The PDK used here is IHP SG13G2 with a modified .lib file: the timing, capacitance and power values were changed, while the .lef, .gds and wire RC files are unchanged. All results below are for the modified .lib, and differ from what the original PDK gives.

===== config.mk =====
export PLATFORM = ihp-sg13g2
export DESIGN_NAME = edge_pe_fv_req_master
export DESIGN_NICKNAME = d
export VERILOG_FILES = /design/src/rtl/edge_pe_fv_req_master.sv
export SDC_FILE = /design/constraint.sdc
export NUM_CORES = 1
export LEC_CHECK = 0
export BUFFER_PORTS_ARGS = -buffer_cell sg13g2_buf_2
export CAP_MARGIN = 20
export CORE_ASPECT_RATIO = 0.6
export CORE_MARGIN = 24
export CORE_UTILIZATION = 40
export DETAILED_ROUTE_END_ITERATION = 8
export LIB_FILES = /design/modified/sg13g2_stdcell_typ_1p20V_25C.lib
export PLACE_DENSITY = 0.62
export REMOVE_ABC_BUFFERS = 1
export SLEW_MARGIN = 20
export SYNTH_ARGS = -nofsm -noshare
export SYNTH_HDL_FRONTEND = slang
export SYNTH_SLANG_ARGS = --single-unit

===== constraint.sdc =====
create_clock -name clk -period 2.4 [get_ports clk]
set_input_delay 0 -clock clk [delete_from_list [all_inputs] [get_ports clk]]
set_output_delay 0 -clock clk [all_outputs]
set_load 0.1 [all_outputs]

===== src/rtl/edge_pe_fv_req_master.sv =====
// ---------------------------------------------------------------------------
// edge_pe_fv_req_master
// Requester-side endpoint facing one Big FV bank port. It takes one read or
// write command at a time from an Edge PE. A read issues a single request
// beat and captures the tagged response stream into a fall-through FIFO. A
// write streams sos..eos data beats straight through to the bank.
//
// Ports
//   clk, reset                 clock / async active-low reset
//   cmd_*                      command handshake (rd_wr, node id, length)
//   wr_data_*                  write-beat handshake from the PE
//   available                  bank can take a request this cycle
//   req_pkt_*                  request bundle to the bank (combinational)
//   rd_in_*                    tagged response stream from the bank
//   rsp_*                      FIFO head towards the PE datapath
//   busy, err                  FSM not idle / sticky protocol error
// ---------------------------------------------------------------------------
module edge_pe_fv_req_master #(
    parameter int unsigned FV_BW     = 16,
    parameter int unsigned NODE_W    = 8,
    parameter int unsigned TAG_W     = 2,
    parameter int unsigned MY_TAG    = 0,
    parameter int unsigned MAX_BEATS = 8,
    localparam int unsigned LEN_W    = $clog2(MAX_BEATS) + 1
) (
    input  logic              clk,
    input  logic              reset,

    input  logic              cmd_valid,
    output logic              cmd_ready,
    input  logic              cmd_rd_wr,
    input  logic [NODE_W-1:0] cmd_node_id,
    input  logic [LEN_W-1:0]  cmd_len,

    input  logic              wr_data_valid,
    output logic              wr_data_ready,
    input  logic [FV_BW-1:0]  wr_data,

    input  logic              available,
    output logic              req_pkt_valid,
    output logic              req_pkt_rd_wr,
    output logic              req_pkt_wr_sos,
    output logic              req_pkt_wr_eos,
    output logic [TAG_W-1:0]  req_pkt_PE_tag,
    output logic [NODE_W-1:0] req_pkt_Node_id,
    output logic [FV_BW-1:0]  req_pkt_data,

    input  logic              rd_in_valid,
    input  logic              rd_in_sos,
    input  logic              rd_in_eos,
    input  logic [TAG_W-1:0]  rd_in_PE_tag,
    input  logic [FV_BW-1:0]  rd_in_FV_data,

    output logic              rsp_valid,
    input  logic              rsp_ready,
    output logic [FV_BW-1:0]  rsp_data,
    output logic              rsp_sos,
    output logic              rsp_eos,

    output logic              busy,
    output logic              err
);

    localparam int unsigned PTR_W = $clog2(MAX_BEATS);
    localparam int unsigned ENT_W = FV_BW + 2;
    localparam logic [TAG_W-1:0] MY_TAG_T = TAG_W'(MY_TAG);
    localparam logic [LEN_W-1:0] FIFO_DEPTH = LEN_W'(MAX_BEATS);

    localparam logic [1:0] S_IDLE      = 2'd0;
    localparam logic [1:0] S_RD_REQ    = 2'd1;
    localparam logic [1:0] S_RD_WAIT   = 2'd2;
    localparam logic [1:0] S_WR_STREAM = 2'd3;

    logic [1:0]        state_q, state_d;
    logic [NODE_W-1:0] node_q;
    logic [LEN_W-1:0]  len_q;
    logic [LEN_W-1:0]  cnt_q, cnt_d;
    logic              err_q, err_d;

    logic [ENT_W-1:0]  mem [MAX_BEATS];
    logic [PTR_W-1:0]  wr_ptr_q, rd_ptr_q;
    logic [LEN_W-1:0]  fill_q;

    logic cmd_accept_c;
    logic fifo_empty_c;
    logic rd_fire_c;
    logic wr_fire_c;
    logic last_wr_c;
    logic rsp_hit_c;
    logic in_range_c;
    logic push_c;
    logic pop_c;

    // Handshake and datapath qualifiers
    always_comb begin
        cmd_accept_c = cmd_valid && (state_q == S_IDLE);
        fifo_empty_c = (fill_q == '0);
        // Bank has no backpressure: only request once the FIFO can hold a full FV
        rd_fire_c    = (state_q == S_RD_REQ) && available && fifo_empty_c;
        wr_fire_c    = (state_q == S_WR_STREAM) && wr_data_valid && available;
        last_wr_c    = (cnt_q == (len_q - LEN_W'(1)));
        rsp_hit_c    = (state_q == S_RD_WAIT) && rd_in_valid && (rd_in_PE_tag == MY_TAG_T);
        in_range_c   = (cnt_q < len_q);
        push_c       = rsp_hit_c && in_range_c && (fill_q != FIFO_DEPTH);
        pop_c        = !fifo_empty_c && rsp_ready;
    end

    // State, beat counter and sticky error register
    always_ff @(posedge clk or negedge reset) begin
        if (!reset) begin
            state_q <= S_IDLE;
            cnt_q   <= '0;
            err_q   <= 1'b0;
        end else begin
            state_q <= state_d;
            cnt_q   <= cnt_d;
            err_q   <= err_d;
        end
    end

    // Next-state, beat counting and error detection
    always_comb begin
        state_d = state_q;
        cnt_d   = cnt_q;
        err_d   = err_q;
        case (state_q)
            S_IDLE: begin
                if (cmd_accept_c) begin
                    cnt_d = '0;
                    if (cmd_len != '0) begin
                        state_d = cmd_rd_wr ? S_WR_STREAM : S_RD_REQ;
                    end
                end
            end
            S_RD_REQ: begin
                if (rd_fire_c) begin
                    state_d = S_RD_WAIT;
                end
            end
            S_RD_WAIT: begin
                if (rsp_hit_c) begin
                    if (in_range_c) begin
                        cnt_d = cnt_q + LEN_W'(1);
                        if ((cnt_q == '0) && !rd_in_sos) begin
                            err_d = 1'b1;
                        end
                    end else begin
                        // Overrun beat: dropped, keep waiting for eos
                        err_d = 1'b1;
                    end
                    if (rd_in_eos) begin
                        state_d = S_IDLE;
                        if (!in_range_c || ((cnt_q + LEN_W'(1)) != len_q)) begin
                            err_d = 1'b1;
                        end
                    end
                end
            end
            S_WR_STREAM: begin
                if (wr_fire_c) begin
                    cnt_d = cnt_q + LEN_W'(1);
                    if (last_wr_c) begin
                        state_d = S_IDLE;
                    end
                end
            end
            default: state_d = S_IDLE;
        endcase
    end

    // Command field latch
    always_ff @(posedge clk or negedge reset) begin
        if (!reset) begin
            node_q <= '0;
            len_q  <= '0;
        end else if (cmd_accept_c) begin
            node_q <= cmd_node_id;
            len_q  <= cmd_len;
        end
    end

    // Response FIFO pointers and occupancy
    always_ff @(posedge clk or negedge reset) begin
        if (!reset) begin
            wr_ptr_q <= '0;
            rd_ptr_q <= '0;
            fill_q   <= '0;
        end else begin
            if (push_c) begin
                wr_ptr_q <= wr_ptr_q + PTR_W'(1);
            end
            if (pop_c) begin
                rd_ptr_q <= rd_ptr_q + PTR_W'(1);
            end
            case ({push_c, pop_c})
                2'b10:   fill_q <= fill_q + LEN_W'(1);
                2'b01:   fill_q <= fill_q - LEN_W'(1);
                default: fill_q <= fill_q;
            endcase
        end
    end

    // Response FIFO storage; contents are don't-care until written
    always_ff @(posedge clk) begin
        if (push_c) begin
            mem[wr_ptr_q] <= {rd_in_FV_data, rd_in_sos, rd_in_eos};
        end
    end

    // Output decode
    always_comb begin
        cmd_ready       = (state_q == S_IDLE);
        busy            = (state_q != S_IDLE);
        err             = err_q;
        wr_data_ready   = (state_q == S_WR_STREAM) && available;
        req_pkt_valid   = rd_fire_c || wr_fire_c;
        req_pkt_rd_wr   = (state_q == S_WR_STREAM);
        req_pkt_wr_sos  = wr_fire_c && (cnt_q == '0);
        req_pkt_wr_eos  = wr_fire_c && last_wr_c;
        req_pkt_PE_tag  = MY_TAG_T;
        req_pkt_Node_id = node_q;
        req_pkt_data    = wr_fire_c ? wr_data : '0;
        rsp_valid       = !fifo_empty_c;
        // Head is masked while empty so stale storage never leaks out
        {rsp_data, rsp_sos, rsp_eos} = fifo_empty_c ? ENT_W'(0) : mem[rd_ptr_q];
    end

endmodule


===== ihp-sg13g2_excerpts/config.mk =====
# From ihp-sg13g2/config.mk (excerpt)
# The design's config.mk overrides what is set with ?=.
export DONT_USE_CELLS += \
sg13g2_lgcp_1 \
sg13g2_sighold \
sg13g2_slgcp_1 \
sg13g2_dfrbp_2
export MIN_ROUTING_LAYER    ?= Metal2
export MAX_ROUTING_LAYER    ?= Metal5

===== ihp-sg13g2_excerpts/tech.lef =====
# From ihp-sg13g2/lef/sg13g2_tech.lef (excerpt)
LAYER Metal1
  TYPE ROUTING ;
  DIRECTION HORIZONTAL ;
  PITCH 0.42 ;
  WIDTH 0.16 ;
END Metal1
LAYER Metal2
  TYPE ROUTING ;
  DIRECTION VERTICAL ;
  PITCH 0.48 ;
  WIDTH 0.20 ;
END Metal2
LAYER Metal3
  TYPE ROUTING ;
  DIRECTION HORIZONTAL ;
  PITCH 0.42 ;
  WIDTH 0.20 ;
END Metal3
LAYER Metal4
  TYPE ROUTING ;
  DIRECTION VERTICAL ;
  PITCH 0.48 ;
  WIDTH 0.20 ;
END Metal4
LAYER Metal5
  TYPE ROUTING ;
  DIRECTION HORIZONTAL ;
  PITCH 0.42 ;
  WIDTH 0.20 ;
END Metal5
# From ihp-sg13g2/lef/sg13g2_stdcell.lef (excerpt)
SITE CoreSite
  CLASS CORE ;
  SIZE 0.48 BY 3.78 ;
END CoreSite

===== ihp-sg13g2_excerpts/setRC.tcl =====
# From ihp-sg13g2/setRC.tcl (excerpt)
# kohm/um and pF/um, for estimates until the routed wires are extracted.
set_layer_rc -layer Metal2 -resistance 2.53519E-03 -capacitance 1.69121E-04
set_layer_rc -layer Metal3 -resistance 1.54329E-03 -capacitance 1.82832E-04
set_layer_rc -layer Metal4 -resistance 6.31424E-04 -capacitance 1.66454E-04
set_layer_rc -layer Metal5 -resistance 6.84051E-04 -capacitance 8.57431E-05
set_wire_rc -signal -resistance 2.07259E-03 -capacitance 1.73072E-04
set_wire_rc -clock -resistance 2.48603E-03 -capacitance 1.44812E-04

===== ihp-sg13g2_excerpts/modified/cells.lib =====
/* modified .lib (not the original values) */
/* Excerpt of the modified library that the flow read. It holds, for a selection of cell families,
   the type with the most total area after synthesis of the first run. Some cells of the worst setup
   path after synthesis of the first run are included. Delay tables are given for some arcs of that
   path, cut to the rows and columns near its slews and loads. Where several tables fit an arc's
   edges, the slowest sets its delay; tables that set no delay on this path are left out. The other
   tables are samples, cut to their first index points. Other cells, attributes and tables are
   omitted. */
/* /design/modified/sg13g2_stdcell_typ_1p20V_25C.lib (modified) */
library (sg13g2_stdcell_typ_1p20V_25C) {
  delay_model : table_lookup;
  capacitive_load_unit (1,pf);
  leakage_power_unit : "1pW";
  time_unit : "1ns";
  voltage_unit : "1V";
  input_threshold_pct_fall : 50;
  input_threshold_pct_rise : 50;
  nom_voltage : 1.2;
  output_threshold_pct_fall : 50;
  output_threshold_pct_rise : 50;
  slew_lower_threshold_pct_fall : 20;
  slew_lower_threshold_pct_rise : 20;
  slew_upper_threshold_pct_fall : 80;
  slew_upper_threshold_pct_rise : 80;
  power_lut_template (POWER_7x7ds1) {
    variable_1 : input_transition_time;
    variable_2 : total_output_net_capacitance;
  }
  lu_table_template (TIMING_DELAY_7x7ds1) {
    variable_1 : input_net_transition;
    variable_2 : total_output_net_capacitance;
  }
  power_lut_template (passive_POWER_7x1ds1) {
    variable_1 : input_transition_time;
  }
  cell (sg13g2_a21oi_1) {
    area : 9.072;
    cell_leakage_power : 120.201;
    pin (Y) {
      direction : "output";
      function : "!((A1*A2)+B1)";
      max_capacitance : 0.3;
    }
    pin (A1) {
      direction : "input";
      capacitance : 0.00262211;
      rise_capacitance : 0.00259775;
      fall_capacitance : 0.00264647;
    }
    pin (A2) {
      direction : "input";
      capacitance : 0.00265306;
      rise_capacitance : 0.00269336;
      fall_capacitance : 0.00261275;
    }
    pin (B1) {
      direction : "input";
      capacitance : 0.00250411;
      rise_capacitance : 0.00256546;
      fall_capacitance : 0.00244278;
    }
  }
  cell (sg13g2_a221oi_1) {
    area : 14.5152;
    pin (Y) {
      direction : "output";
      function : "!((A1*A2)+(B1*B2)+C1)";
      max_capacitance : 0.3;
      timing () {
        related_pin : "C1";
        timing_sense : negative_unate;
        timing_type : combinational;
        when : "(!A1 * !A2 * B1 * !B2)";
        cell_fall (TIMING_DELAY_7x7ds1) {
          index_1 ("0.3294, 0.6408, 1.263");
          index_2 ("0.001, 0.0234, 0.039");
          values ( \
            "0.0684897, 0.177411, 0.224341", \
            "0.0879514, 0.242193, 0.306236", \
            "0.111133, 0.331688, 0.423468" \
          );
        }
      }
    }
    pin (A1) {
      direction : "input";
      capacitance : 0.0025809;
      rise_capacitance : 0.00255889;
      fall_capacitance : 0.00260291;
    }
    pin (A2) {
      direction : "input";
      capacitance : 0.00261215;
      rise_capacitance : 0.00265416;
      fall_capacitance : 0.00257015;
    }
    pin (B1) {
      direction : "input";
      capacitance : 0.00254434;
      rise_capacitance : 0.0025371;
      fall_capacitance : 0.00255158;
    }
    pin (B2) {
      direction : "input";
      capacitance : 0.00262791;
      rise_capacitance : 0.00268417;
      fall_capacitance : 0.00257167;
    }
    pin (C1) {
      direction : "input";
      capacitance : 0.00248463;
      rise_capacitance : 0.00255203;
      fall_capacitance : 0.00241723;
    }
  }
  cell (sg13g2_and2_1) {
    area : 9.072;
    cell_leakage_power : 261.459;
    pin (X) {
      direction : "output";
      function : "(A*B)";
      max_capacitance : 0.3;
      timing () {
        related_pin : "A";
        timing_sense : positive_unate;
        timing_type : combinational;
        cell_rise (TIMING_DELAY_7x7ds1) {
          index_1 ("0.0186, 0.0966");
          index_2 ("0.001, 0.0234, 0.039");
          values ( \
            "0.0948054, 0.193167, 0.255663", \
            "0.140837, 0.24059, 0.302977" \
          );
        }
      }
    }
    pin (A) {
      direction : "input";
      capacitance : 0.00221203;
      rise_capacitance : 0.0022136;
      fall_capacitance : 0.00221044;
    }
    pin (B) {
      direction : "input";
      capacitance : 0.00220642;
      rise_capacitance : 0.00225286;
      fall_capacitance : 0.00215998;
    }
  }
  cell (sg13g2_buf_1) {
    area : 7.2576;
    pin (X) {
      direction : "output";
      function : "A";
      max_capacitance : 0.3;
      timing () {
        related_pin : "A";
        timing_sense : positive_unate;
        timing_type : combinational;
        cell_rise (TIMING_DELAY_7x7ds1) {
          index_1 ("0.0186, 0.0966");
          index_2 ("0.0234, 0.039, 0.0648");
          values ( \
            "0.174126, 0.239925, 0.348537", \
            "0.225334, 0.291241, 0.399682" \
          );
        }
      }
    }
    pin (A) {
      direction : "input";
      capacitance : 0.00183335;
      rise_capacitance : 0.00185711;
      fall_capacitance : 0.00180958;
    }
  }
  cell (sg13g2_buf_8) {
    area : 23.5872;
    cell_leakage_power : 879.716;
    pin (X) {
      direction : "output";
      function : "A";
      max_capacitance : 2.4;
      internal_power () {
        related_pin : "A";
        rise_power (POWER_7x7ds1) {
          index_1 ("0.0186, 0.0966, 0.174");
          index_2 ("0.001, 0.1872, 0.312");
          values ( \
            "0.0387513, 0.0431832, 0.0434074", \
            "0.037988, 0.0410547, 0.0421151", \
            "0.038465, 0.0404128, 0.040655" \
          );
        }
      }
    }
    pin (A) {
      direction : "input";
      capacitance : 0.00693828;
      rise_capacitance : 0.00705417;
      fall_capacitance : 0.0068224;
    }
  }
  cell (sg13g2_dfrbpq_1) {
    area : 48.9888;
    cell_leakage_power : 464.57;
    pin (Q) {
      direction : "output";
      function : "IQ";
      max_capacitance : 0.3;
      timing () {
        related_pin : "CLK";
        timing_sense : non_unate;
        timing_type : rising_edge;
        cell_rise (TIMING_DELAY_7x7ds1) {
          index_1 ("0.0186, 0.0966, 0.174");
          index_2 ("0.001, 0.0234, 0.039");
          values ( \
            "0.153186, 0.217125, 0.259575", \
            "0.190005, 0.254508, 0.297071", \
            "0.215161, 0.279545, 0.322098" \
          );
        }
      }
    }
    pin (CLK) {
      direction : "input";
      capacitance : 0.00276968;
      rise_capacitance : 0.00296935;
      fall_capacitance : 0.00253673;
      internal_power () {
        rise_power (passive_POWER_7x1ds1) {
          index_1 ("0.0186, 0.0966");
          values ( \
            "0.0142504, 0.013752" \
          );
        }
      }
    }
    pin (D) {
      direction : "input";
      capacitance : 0.00141962;
      rise_capacitance : 0.00140953;
      fall_capacitance : 0.00142972;
    }
    pin (RESET_B) {
      direction : "input";
      capacitance : 0.00508666;
      rise_capacitance : 0.00509659;
      fall_capacitance : 0.00507838;
    }
    ff (IQ,IQN) {
      clear : "RESET_B'";
      clocked_on : "CLK";
      next_state : "D";
    }
  }
  cell (sg13g2_inv_1) {
    area : 5.4432;
    cell_leakage_power : 73.7137;
    pin (Y) {
      direction : "output";
      function : "!(A)";
      max_capacitance : 0.3;
      timing () {
        related_pin : "A";
        timing_sense : negative_unate;
        timing_type : combinational;
        cell_fall (TIMING_DELAY_7x7ds1) {
          index_1 ("0.0966, 0.174, 0.3294, 0.6408");
          index_2 ("0.001, 0.0234");
          values ( \
            "0.0456368, 0.135527", \
            "0.0579678, 0.174679", \
            "0.0735633, 0.233266", \
            "0.0949512, 0.319806" \
          );
        }
      }
    }
    pin (A) {
      direction : "input";
      capacitance : 0.00263805;
      rise_capacitance : 0.00268566;
      fall_capacitance : 0.00259045;
    }
  }
  cell (sg13g2_mux2_1) {
    area : 18.144;
    cell_leakage_power : 290.68;
    pin (X) {
      direction : "output";
      function : "(!S*A0)+(S*A1)";
      max_capacitance : 0.3;
      timing () {
        related_pin : "A0";
        timing_sense : positive_unate;
        timing_type : combinational;
        cell_rise (TIMING_DELAY_7x7ds1) {
          index_1 ("0.0186, 0.0966, 0.174");
          index_2 ("0.001, 0.0234");
          values ( \
            "0.106535, 0.201764", \
            "0.154424, 0.250102", \
            "0.187012, 0.283894" \
          );
        }
      }
      internal_power () {
        related_pin : "S";
        rise_power (POWER_7x7ds1) {
          index_1 ("0.0186, 0.0966");
          index_2 ("0.001, 0.0234");
          values ( \
            "0.0125259, 0.0130512", \
            "0.0123999, 0.0128985" \
          );
        }
      }
    }
    pin (A0) {
      direction : "input";
      capacitance : 0.0025303;
      rise_capacitance : 0.00256894;
      fall_capacitance : 0.00249165;
    }
    pin (A1) {
      direction : "input";
      capacitance : 0.002625;
      rise_capacitance : 0.00266348;
      fall_capacitance : 0.00258651;
    }
    pin (S) {
      direction : "input";
      capacitance : 0.00459578;
      rise_capacitance : 0.0046379;
      fall_capacitance : 0.00455367;
    }
  }
  cell (sg13g2_nand2_1) {
    area : 7.2576;
    cell_leakage_power : 106.432;
    pin (Y) {
      direction : "output";
      function : "!(A*B)";
      max_capacitance : 0.3;
    }
    pin (A) {
      direction : "input";
      capacitance : 0.00323224;
      rise_capacitance : 0.00327896;
      fall_capacitance : 0.00318553;
    }
    pin (B) {
      direction : "input";
      capacitance : 0.00333549;
      rise_capacitance : 0.00346755;
      fall_capacitance : 0.00320342;
    }
  }
  cell (sg13g2_nand3_1) {
    area : 9.072;
    pin (Y) {
      direction : "output";
      function : "!(A*B*C)";
      max_capacitance : 0.3;
      timing () {
        related_pin : "C";
        timing_sense : negative_unate;
        timing_type : combinational;
        cell_fall (TIMING_DELAY_7x7ds1) {
          index_1 ("0.6408, 1.263");
          index_2 ("0.001, 0.0234");
          values ( \
            "0.193699, 0.466666", \
            "0.240807, 0.611982" \
          );
        }
      }
    }
    pin (A) {
      direction : "input";
      capacitance : 0.00322534;
      rise_capacitance : 0.00326563;
      fall_capacitance : 0.00318506;
    }
    pin (B) {
      direction : "input";
      capacitance : 0.00337063;
      rise_capacitance : 0.0034887;
      fall_capacitance : 0.00325256;
    }
    pin (C) {
      direction : "input";
      capacitance : 0.00333667;
      rise_capacitance : 0.00347228;
      fall_capacitance : 0.00320106;
    }
  }
  cell (sg13g2_nor2_1) {
    area : 7.2576;
    pin (Y) {
      direction : "output";
      function : "!(A+B)";
      max_capacitance : 0.3;
      timing () {
        related_pin : "B";
        timing_sense : negative_unate;
        timing_type : combinational;
        cell_rise (TIMING_DELAY_7x7ds1) {
          index_1 ("0.0966, 0.174");
          index_2 ("0.0648, 0.108, 0.18, 0.3");
          values ( \
            "0.619021, 0.967163, 1.54645, 2.51163", \
            "0.667289, 1.01534, 1.596, 2.55954" \
          );
        }
      }
    }
    pin (A) {
      direction : "input";
      capacitance : 0.00246295;
      rise_capacitance : 0.00243987;
      fall_capacitance : 0.00248604;
    }
    pin (B) {
      direction : "input";
      capacitance : 0.00236444;
      rise_capacitance : 0.00242414;
      fall_capacitance : 0.00230473;
    }
  }
  cell (sg13g2_nor4_2) {
    area : 21.7728;
    cell_leakage_power : 343.2;
    pin (Y) {
      direction : "output";
      function : "!(A+B+C+D)";
      max_capacitance : 0.6;
    }
    pin (A) {
      direction : "input";
      capacitance : 0.00466469;
      rise_capacitance : 0.0046108;
      fall_capacitance : 0.00471857;
    }
    pin (B) {
      direction : "input";
      capacitance : 0.0046309;
      rise_capacitance : 0.00461685;
      fall_capacitance : 0.00464495;
    }
    pin (C) {
      direction : "input";
      capacitance : 0.00459437;
      rise_capacitance : 0.00461712;
      fall_capacitance : 0.00457162;
    }
    pin (D) {
      direction : "input";
      capacitance : 0.00448252;
      rise_capacitance : 0.00463213;
      fall_capacitance : 0.0043329;
    }
  }
  cell (sg13g2_o21ai_1) {
    area : 9.072;
    cell_leakage_power : 233.018;
    pin (Y) {
      direction : "output";
      function : "!((A1+A2)*B1)";
      max_capacitance : 0.3;
      timing () {
        related_pin : "A1";
        timing_sense : negative_unate;
        timing_type : combinational;
        cell_rise (TIMING_DELAY_7x7ds1) {
          index_1 ("0.0186, 0.0966");
          index_2 ("0.001, 0.0234, 0.039");
          values ( \
            "0.0675099, 0.225863, 0.334294", \
            "0.0963018, 0.258592, 0.367309" \
          );
        }
      }
    }
    pin (A1) {
      direction : "input";
      capacitance : 0.00394471;
      rise_capacitance : 0.00405309;
      fall_capacitance : 0.00383634;
    }
    pin (A2) {
      direction : "input";
      capacitance : 0.0039085;
      rise_capacitance : 0.00412722;
      fall_capacitance : 0.00368978;
    }
    pin (B1) {
      direction : "input";
      capacitance : 0.00375527;
      rise_capacitance : 0.00386056;
      fall_capacitance : 0.00364998;
    }
  }
  cell (sg13g2_or4_1) {
    area : 14.5152;
    cell_leakage_power : 210.985;
    pin (X) {
      direction : "output";
      function : "(A+B+C+D)";
      max_capacitance : 0.3;
      timing () {
        related_pin : "A";
        timing_sense : positive_unate;
        timing_type : combinational;
        cell_rise (TIMING_DELAY_7x7ds1) {
          index_1 ("0.0186, 0.0966, 0.174");
          index_2 ("0.001, 0.0234, 0.039");
          values ( \
            "0.0709275, 0.144051, 0.190445", \
            "0.116162, 0.189124, 0.235534", \
            "0.147419, 0.221678, 0.267919" \
          );
        }
      }
    }
    pin (A) {
      direction : "input";
      capacitance : 0.00207028;
      rise_capacitance : 0.00208082;
      fall_capacitance : 0.00205974;
    }
    pin (B) {
      direction : "input";
      capacitance : 0.00199772;
      rise_capacitance : 0.0020258;
      fall_capacitance : 0.00196965;
    }
    pin (C) {
      direction : "input";
      capacitance : 0.00197151;
      rise_capacitance : 0.0020123;
      fall_capacitance : 0.00193074;
    }
    pin (D) {
      direction : "input";
      capacitance : 0.00190583;
      rise_capacitance : 0.00198926;
      fall_capacitance : 0.00182241;
    }
  }
  cell (sg13g2_tiehi) {
    area : 7.2576;
    cell_leakage_power : 83.0345;
    pin (L_HI) {
      direction : "output";
      function : "1";
    }
  }
  cell (sg13g2_xnor2_1) {
    area : 14.5152;
    cell_leakage_power : 282.412;
    pin (Y) {
      direction : "output";
      function : "!(A^B)";
      max_capacitance : 0.3;
      timing () {
        related_pin : "A";
        timing_sense : non_unate;
        timing_type : combinational;
        cell_rise (TIMING_DELAY_7x7ds1) {
          index_1 ("0.0186, 0.0966");
          index_2 ("0.001, 0.0234, 0.039");
          values ( \
            "0.0799623, 0.27403, 0.40623", \
            "0.120449, 0.321317, 0.454052" \
          );
        }
      }
    }
    pin (A) {
      direction : "input";
      capacitance : 0.00550935;
      rise_capacitance : 0.00554188;
      fall_capacitance : 0.00547683;
    }
    pin (B) {
      direction : "input";
      capacitance : 0.00498654;
      rise_capacitance : 0.00500742;
      fall_capacitance : 0.00496567;
    }
  }
}

Results with the modified .lib:
The excerpt's cells in the synthesized netlist of the first run.
Cells by type: dfrbpq_1 (count 173, total area 8475.1 µm²); mux2_1 (count 157, total area 2848.6 µm²); buf_8 (count 17, total area 401.0 µm²); buf_1 (count 47, total area 341.1 µm²); nand2_1 (count 35, total area 254.0 µm²); a21oi_1 (count 23, total area 208.7 µm²); and2_1 (count 22, total area 199.6 µm²); nor4_2 (count 7, total area 152.4 µm²); xnor2_1 (count 9, total area 130.6 µm²); o21ai_1 (count 13, total area 117.9 µm²); nand3_1 (count 11, total area 99.8 µm²); nor2_1 (count 10, total area 72.6 µm²); inv_1 (count 11, total area 59.9 µm²); a221oi_1 (count 3, total area 43.5 µm²); or4_1 (count 3, total area 43.5 µm²); tiehi (count 1, total area 7.3 µm²); types not in the excerpt (21) (count 114, total area 2231.5 µm²); total (count 656, total area 15687.1 µm²).

Worst setup path after synthesis of the first run, arc by arc. Ideal clock, no wire load.

Path type: reg-to-reg. Launch clock arrival: 0.0000 ns.

Arc by arc: dfrbpq_1 (timing arc CLK -> Q, edges rise -> rise, input transition 0.0000 ns, load capacitance 0.0041 pF, arc delay 0.1531 ns, output arrival 0.1531 ns); buf_1 (timing arc A -> X, edges rise -> rise, input transition 0.0283 ns, load capacitance 0.0287 pF, arc delay 0.2031 ns, output arrival 0.3562 ns); inv_1 (timing arc A -> Y, edges rise -> fall, input transition 0.1891 ns, load capacitance 0.0215 pF, arc delay 0.1700 ns, output arrival 0.5262 ns); nor2_1 (timing arc B -> Y, edges fall -> rise, input transition 0.1219 ns, load capacitance 0.1081 pF, arc delay 0.9836 ns, output arrival 1.5098 ns); nand3_1 (timing arc C -> Y, edges rise -> fall, input transition 1.2426 ns, load capacitance 0.0121 pF, arc delay 0.4213 ns, output arrival 1.9311 ns); nor2_1 (timing arc A -> Y, edges fall -> rise, input transition 0.3165 ns, load capacitance 0.1026 pF, arc delay 1.0389 ns, output arrival 2.9700 ns); a221oi_1 (timing arc C1 -> Y, edges rise -> fall, input transition 1.1855 ns, load capacitance 0.0014 pF, arc delay 0.1123 ns, output arrival 3.0823 ns).

Arrival time: 3.0823 ns. Data required time: 2.2368 ns. Path slack: -0.8456 ns.

Results with the modified .lib:
==> results.cfg, run 1 <==
[yosys]
synth_area_per_cell_um2 = 23.9
synth_seq_area_share_pct = 54.0
ys_warn_count = 1
yosysTopAreaCell = dfrbpq_1
synth-xor-area-share_pct = 1.02
synth_comb_area_leader = multiplexers
synthCells = 656
synth_top_area_share_pct = 54.0
muxShareOfSynthArea_pct = 26.9
yosys.area_share.simple_pct = 8.82
synth_compound_area_share_pct = 2.95
synth_seq_cells = 173
synthTopCellsByArea = dfrbpq_1 54%, mux2_1 18%, mux4_1 8.7%
post_synth_num_cell_types = 37
netlist_area_um2 = 15700

[cells_and_area]
syn_to_final_growth_pct = 27.4
postLayoutCoreUtil_pct = 53.1
diodes = 0
mostFrequentLayoutCells = 173 x dfrbpq_1, 157 x mux2_1, 144 x tiehi
drive_above_1_share_pct = 20.4
nets = 1068
final_common_cell = dfrbpq_1

[global_routing]
grt_max_degree = 17
grt_pass1_vias = 6340
grt_busiest_layer = Metal2
grtUsagemetal3_pct = 12.0
track_usage_pct = 6.63
antenna_found_initial = 0
grtUsagemetal2_pct = 14.8
metal4_usage_pct = 0
grt_pass1_wl_mm = 46.0
grt_overflow = 0

[drt]
wl_per_cell_um = 29.8
drc_errors = 0
drtAntennaViolNets = 0
vias = 5735
wl_metal3_mm = 14.9
drtIter0Drc = 239
drt_wl_total_mm = 30.5
vias_per_cell = 5.61
wl_metal4_um = 223
drtPass1Iterations = 4
wl_metal2_mm = 15.4

[critical_path]
required_ps = 2400
cp_max_fo = 8
end_kind = output port
crit_arrival_ps = 2220
critical_path_class = reg2out
startpoint_type = flop

[run_status]
outcome = finished, violations left
violations = max-fanout violations

[power_and_ir_drop]
leakagePower_nw = 1720
peakVddDrop_uv = 7890
powerDensity_nw_per_um2 = 612

[placed_design]
finalWeightedCongestion = 0.479
dpl.hpwl_mm = 22.1
port_buffers = 106
place_ws_ps = -30.5

[sta]
slew_violations = 0
setup-violations-final = 0
fin_skew_ps = 8.98
worst_slack_ps = 181
drv_fanout = 1
finalHoldViolCount = 0
slew_headroom_pct = 84.7
min_period_over_period_pct = 92.5
post-route-min-period_ps = 2220
max_clock_freq_mhz = 451
worstMarginPinSlew_ps = 384

[job]
drv_cap = 0

[clock_tree]
htree_num_levels = 5
cts_buffer_depth = 3
numCtsBuffers = 49
clkSinkCount = 173
insertion_delay_ps = 570
cts_tree = built
cts.clk_slew.worst_paths_ps = 50
root_buffer = buf_8

[floorplan]
dieHeight_um = 201
row_count = 39
core_area_um2 = 37600
chipWidth_um = 304
die-area_um2 = 61200
start_util_pct = 41.7
taps = 0
ios = 109

[min_path]
hold_class = in2reg
## final cells by class
class	count	area [um^2]
multi-input combinational	394	6250
inverter	13	85.3
clock buffer	62	1690
sequential	173	8480
tie	146	1060
fill	1986	17700
timing repair buffer	235	2420
## state kept, by name, summed over array words and instances (netlist names)
register         count
wr_ptr_q             3
state_q              2
req_pkt_Node_id      8
rd_ptr_q             3
fill_q               4
len_q                4
cnt_q                4
mem                144
err                  1
## through the flow
stage | power, W | std cells | area [um^2] | setup TNS, ps | hold WS, ps
2_1_floorplan | 0.00846 | 726 | 15800 | -47880 | 95.1
3_5_place_dp | 0.00898 | 902 | 17300 | -210 | 257
3_3_place_gp | 0.00898 | 902 | 17300 | -90.9 | 255
6_report | 0.0122 | 1023 | 20000 | 0 | 160
4_1_cts | 0.0122 | 1013 | 19800 | 0 | 120
5_1_grt | 0.0126 | 1023 | 20000 | -81.5 | 188
## cells by family after synthesis
| logic type | Yosys count |
|---|---|
| buffers and inverters | 87 |
| AO/OA/AOI/OAI | 47 |
| XOR/XNOR | 11 |
| AND/OR/NAND/NOR | 143 |
| multiplexers | 193 |
| flip-flops | 173 |
| other | 2 |
## final timing paths
check,startpoint,slack (ps),cells after the start,to
hold / removal,rd_in_valid,160,6,err
hold reg to reg,err,330,1,err
setup / recovery,state_q[1],180,6,req_pkt_data[0]
min in group asynchronous,reset,310,2,req_pkt_Node_id[7]
max in group asynchronous,reset,1600,3,cnt_q[1]
setup reg to reg,state_q[1],260,8,mem[3][13]
## critical path: stages (launching register included)
cell and delay, ps:
dfrbpq_1 180, buf_1 180, inv_1 200, nor3_2 310, buf_2 280, and2_1 160
buf_2 330
## synthesized netlist by cell type
library cell  count
dfrbpq_1        173
and3_1            1
or4_1             3
and2_1           22
mux2_1          157
buf_2             6
nand2b_1         21
and4_1            2
a21o_1            3
xor2_1            2
xnor2_1           9
nand2_1          35
inv_2             1
o21ai_1          13
nor2_1           10
nand3_1          11
a221oi_1          3
nor2b_2           2
nand4_1           6
a21oi_1          23
tielo             1
a22oi_1           5
nor2_2            1
nor4_1            6
buf_4             3
buf_8            17
nor3_1            7
buf_16            1
tiehi             1
inv_8             1
nor4_2            7
nand3b_1          4
mux4_1           36
buf_1            47
or3_1             1
inv_1            11
nor2b_1           4
## timing repair
action	4_1_cts	5_1_grt
endpoints found under the setup margin	36	144
resized for setup	6	16
hold endpoints to repair	163	0
setup buffers	2	10
pin swaps	1	4
hold buffers	47	0
## power by group
group	total [W]	internal [W]	switching [W]
registers	0.00594	0.00571	0.000231
logic	0.00311	0.00170	0.00141
clock network	0.00318	0.00229	0.000888
## layer usage
layer	part of all wire, %	vias to the layer above
Metal1	-	3094
Metal5	0	-
Metal2	50	2592
Metal3	49	49
Metal4	0.73	0
No activity file was read; power rests on OpenSTA's default activity.
==> inputs of run 2 (changes only) <==
Settings changed: BUFFER_PORTS_ARGS -buffer_cell sg13g2_buf_2 to -buffer_cell sg13g2_buf_4, CORE_ASPECT_RATIO 0.6 to unset.
Results with the modified .lib:
==> run 2 against run 1 <==
Final cell count rose by 0.39%. Wire length fell by 3.8%. Global-route usage down 0.091 points. The flow still finishes with violations (max-fanout violations). Clock power about the same. Utilization is 0.84 points higher. Non-clock buffer count is 4 higher.
==> results.cfg, run 2 (synthesized netlist as in run 1, its figures left out) <==
[cells_and_area]
largest_reg_flops = 144
final_common_cell = dfrbpq_1
syn_to_final_growth_pct = 31.1
regMostFlops = mem
fillers = 1987
mostFrequentLayoutCells = 173 x dfrbpq_1, 157 x mux2_1, 144 x tiehi
nets = 1072
instances_no_fill = 1027
drive_above_1_share_pct = 20.3
diodes = 0

[drt]
highest_layer = Metal4
drtIter0Drc = 226
wl_metal3_mm = 14.4
drc_errors = 0
drtAntennaViolNets = 0
wl_per_cell_um = 28.6
drtPass1Iterations = 4
vias_per_cell = 5.49
wl_metal4_um = 324
drt_wl_total_mm = 29.4
wl_metal2_mm = 14.7
vias = 5642

[sta]
hold_slack_ps = 246
worstMarginPinSlew_ps = 373
setup-violations-final = 0
slew_violations = 0
rsz0062_at_grt = yes
drv_fanout = 1
fin_skew_ps = 8.53
slew_headroom_pct = 85.1
max_clock_freq_mhz = 428
post-route-min-period_ps = 2340
min_period_over_period_pct = 97.4
finalHoldViolCount = 0

[critical_path]
r2r_cells = 7
critical_path_class = reg2reg
crit_arrival_ps = 2780
cp_max_fo = 6
end_kind = flop
required_ps = 2840
startpoint_type = flop

[job]
drv_cap = 0

[floorplan]
start_util_pct = 41.1
ios = 109
row_count = 51
dieHeight_um = 246
taps = 0
die-area_um2 = 60500
chipWidth_um = 246
core_area_um2 = 38100

[global_routing]
track_usage_pct = 6.54
grt_pass1_wl_mm = 45.7
grt_pass1_vias = 6474
grt_overflow = 0
antenna_found_initial = 0
grt_max_degree = 17

[clock_tree]
numCtsBuffers = 49
cts_buffer_depth = 3
cts_tree = built
root_buffer = buf_8
clkSinkCount = 173
insertion_delay_ps = 560
htree_num_levels = 5
cts.clk_slew.worst_paths_ps = 40

[placed_design]
finalWeightedCongestion = 0.581
dpl.hpwl_mm = 21.8
dp_cells = 910
port_buffers = 106

[power_and_ir_drop]
peakVddDrop_uv = 10600
leakagePower_nw = 1720
powerDensity_nw_per_um2 = 598

[min_path]
hold_class = in2async

[run_status]
violations = max-fanout violations
outcome = finished, violations left
==> run 2: worst paths after layout <==
path	startpoint	slack (ps)	to
worst max register to register	state_q[1]	60	state_q[1]
worst max-delay path	state_q[1]	60	state_q[1]
min in group clk	cmd_node_id[2]	280	req_pkt_Node_id[2]
worst min-delay path	reset	250	state_q[0]
worst min register to register	fill_q[3]	350	fill_q[3]
max in group asynchronous	reset	1310	wr_ptr_q[2]
==> run 2: area by class of cell <==
class / count / area, um^2 / share of cell area [%]
Clock buffer: 62 / 1690 / 8.23
Inverter: 13 / 87.1 / 0.424
Tie cell: 146 / 1060 / 5.15
Sequential cell: 173 / 8480 / 41.2
Timing Repair Buffer: 239 / 3010 / 14.6
Multi-Input combinational cell: 394 / 6240 / 30.3
==> run 2: repair_timing <==
| action | 4_1_cts | 5_1_grt |
|---|---|---|
| setup buffers | 0 | 7 |
| hold buffers | 48 | 0 |
| endpoints found under the hold margin | 177 | 0 |
| gates resized for setup | 7 | 11 |
| pin swaps | 0 | 3 |
| setup endpoints to repair | 24 | 84 |
==> run 2: per-layer routing <==
metal | global-route usage (%) | up-vias
Metal5 | 0 | -
Metal4 | 0.0778 | 0
Metal3 | 11.5 | 46
Metal2 | 14.9 | 2498
Metal1 | - | 3098
==> run 2: worst max-delay path, cell delays in order, from the launching register on <==
cell	delay (ps)
dfrbpq_1	170
buf_2	160
buf_2	180
nor3_1	260
a22oi_1	110
dlygate4sd3_1	600
a221oi_1	120
dlygate4sd3_1	610
==> run 2: where the power goes <==
group          total [W]  switching, W  internal [W]
combinational    0.00321       0.00140       0.00181
sequential       0.00593      0.000218       0.00571
clock            0.00316      0.000871       0.00229
==> run 2: per-stage QoR <==
step,TNS (ps),cell area (um^2),total power (W),utilization (%),setup WS (ps)
2_1_floorplan,-47880,15800,0.00846,-,-682
3_3_place_gp,0,18000,0.00907,47.1,115
3_5_place_dp,0,18000,0.00908,47.1,115
4_1_cts,0,20500,0.0123,53.7,0.616
5_1_grt,-449,20600,0.0127,53.9,-54.7
6_report,0,20600,0.0123,53.9,63.4
==> inputs of run 3 (changes only) <==
Settings changed: ABC_AREA set to 1.
Results with the modified .lib:
==> run 3 against run 2 <==
The run still ends with max-fanout violations unresolved. Clock power hardly changed. Total power is 20% higher. Wire length is 7.8% higher. Final cell count is 31% higher. Sequential share of layout area is 0.50 points higher. Via count is 29% higher. Synthesized cell count is 47% higher. Area after synthesis is 1.8% lower. Largest cell class unchanged. Largest power group unchanged.
==> results.cfg, run 3 <==
[run_status]
outcome = finished, violations left
violations = max-fanout violations

[critical_path]
crit_arrival_ps = 2210
reg2reg_to = mem[2][9]
r2r-start = state_q[1]
ff2ff_setup_slack_ps = 240
end_kind = output port
r2r_cells = 12
cp_max_fo = 7
required_ps = 2400
critical_path_class = reg2out
startpoint_type = flop

[yosys]
synthTopCellsByArea = dfrbpq_1 55%, a21oi_1 9.2%, nor2_1 6.2%
yosysTopAreaCell = dfrbpq_1
synth_top_area_share_pct = 55.0
synth.most_common_cell = dfrbpq_1
synth_common_cells = 173 x dfrbpq_1, 156 x a21oi_1, 131 x nor2_1
synth_seq_cells = 173
synth_area_per_cell_um2 = 16.0
ys_warn_count = 1
netlist_area_um2 = 15400
post_synth_num_cell_types = 31
synthCells = 963
ys.flop_type = dfrbpq_1
synth_seq_area_share_pct = 55.0

[sta]
drv_fanout = 1
max_clock_freq_mhz = 452
slew_violations = 0
min_period_over_period_pct = 92.2
finalHoldViolCount = 0
worstMarginPinSlew_ps = 400
worst_slack_ps = 187
fin_skew_ps = 8.12
tns_ps = 0
setup-violations-final = 0
slew_headroom_pct = 84.0
post-route-min-period_ps = 2210

[clock_tree]
cts.clk_slew.worst_paths_ps = 40
numCtsBuffers = 49
cts_buffer_depth = 3
root_buffer = buf_8
htree_num_levels = 5
clkSinkCount = 173
insertion_delay_ps = 560
cts_tree = built

[placed_design]
dp_cells = 1238
place_ws_ps = 102
port_buffers = 106
finalWeightedCongestion = 0.581
dpl.hpwl_mm = 23.6

[power_and_ir_drop]
leakagePower_nw = 1690
peakVddDrop_uv = 21300
power_w = 0.0147
powerDensity_nw_per_um2 = 723

[min_path]
holdPathEnd = wr_ptr_q[0]
hold_class = in2reg
hp-start = rd_in_PE_tag[1]
hold_depth = 6

[cells_and_area]
fillers = 2097
drive_above_1_share_pct = 15.6
final_common_cell = dfrbpq_1
nets = 1391
largest_reg_flops = 144
regMostFlops = mem
mostFrequentLayoutCells = 173 x dfrbpq_1, 156 x a21oi_1, 144 x tiehi
syn_to_final_growth_pct = 31.9
instances_no_fill = 1346
diodes = 0

[global_routing]
antenna_found_initial = 0
track_usage_pct = 7.15
grt_max_degree = 17
grt_pass1_vias = 7720
grt_pass1_wl_mm = 49.5
grt_overflow = 0

[drt]
drtAntennaViolNets = 0
drt_wl_total_mm = 31.7
drtIter0Drc = 301
vias = 7263
vias_per_cell = 5.40
wl_per_cell_um = 23.5
drc_errors = 0
drtPass1Iterations = 4

[floorplan]
start_util_pct = 40.8
ios = 109
core_area_um2 = 37800
row_count = 51
taps = 0
dieHeight_um = 244
chipWidth_um = 244
die-area_um2 = 59600

[job]
drv_cap = 0
[run 3: what timing repair did]
| item | 4_1_cts | 5_1_grt |
|---|---|---|
| hold buffers | 38 | 0 |
| endpoints found under the setup margin | 16 | 47 |
| hold endpoints to repair | 174 | 0 |
| gates cloned | 0 | 0 |
| gates resized for setup | 3 | 23 |
| pin swaps | 0 | 3 |
| setup buffers | 0 | 8 |
[run 3: per-stage QoR]
step | cell area (um^2) | hold WS, ps | util [%]
floorplan | 15600 | 95.1 | -
finish | 20300 | 23.6 | 53.8
global placement | 17800 | 229 | 47.2
global route | 20300 | 61.7 | 53.8
CTS | 20200 | 5.73 | 53.4
detailed placement | 17800 | 230 | 47.2
[run 3: cell type report]
cell class                 instances  area [um^2]  share of cell area [%]
sequential                       173         8480                    41.7
multi-input combinational        626         5580                    27.4
timing repair buffer             242         2970                    14.6
clock buffer                      62         1690                    8.33
tie                              146         1060                    5.22
inverter                          97          539                    2.65
[run 3: layer usage]
layer	wire, um	vias to the layer above	global-route usage, %
Metal3	15400	103	12.8
Metal1	-	3922	-
Metal5	0	-	0
Metal2	15600	3238	16.2
Metal4	644	0	0
[run 3: critical path, stage by stage (launching register included)]
cell and delay (ps):
dfrbpq_1 190, inv_1 120, nor2_2 160, buf_2 240, buf_2 250, a22oi_1 90, nand3_1 100, and3_1 220
buf_4 280
[run 3: cells by family after synthesis]
group                  after synthesis  share of synthesized area (%)
AO/OA/AOI/OAI                      254                           15.5
flip-flops                         173                           55.0
XOR/XNOR                             9                          0.848
multiplexers                         8                          0.943
buffers and inverters              162                           8.78
AND/OR/NAND/NOR                    355                           18.8
other                                2                         0.0943
[run 3: report_power, final]
part	internal (W)	switching (W)
clock network	0.00229	0.000893
logic	0.00168	0.00281
registers	0.00669	0.000325
total	0.0107	0.00403
[run 3: worst max path at each step]
stage           startpoint            endpoint  slack (ps)  cells past startpoint
2_1_floorplan   state_q[1]  req_pkt_Node_id[0]       -1250                      4
3_3_place_gp    state_q[1]          mem[5][14]         160                     10
3_5_place_dp    state_q[1]          mem[5][17]         100                     10
4_1_cts        rd_ptr_q[1]        rsp_data[15]          10                      9
5_1_grt        rd_ptr_q[1]        rsp_data[15]          -8                     10
6_report       rd_ptr_q[1]         rsp_data[6]         190                      8
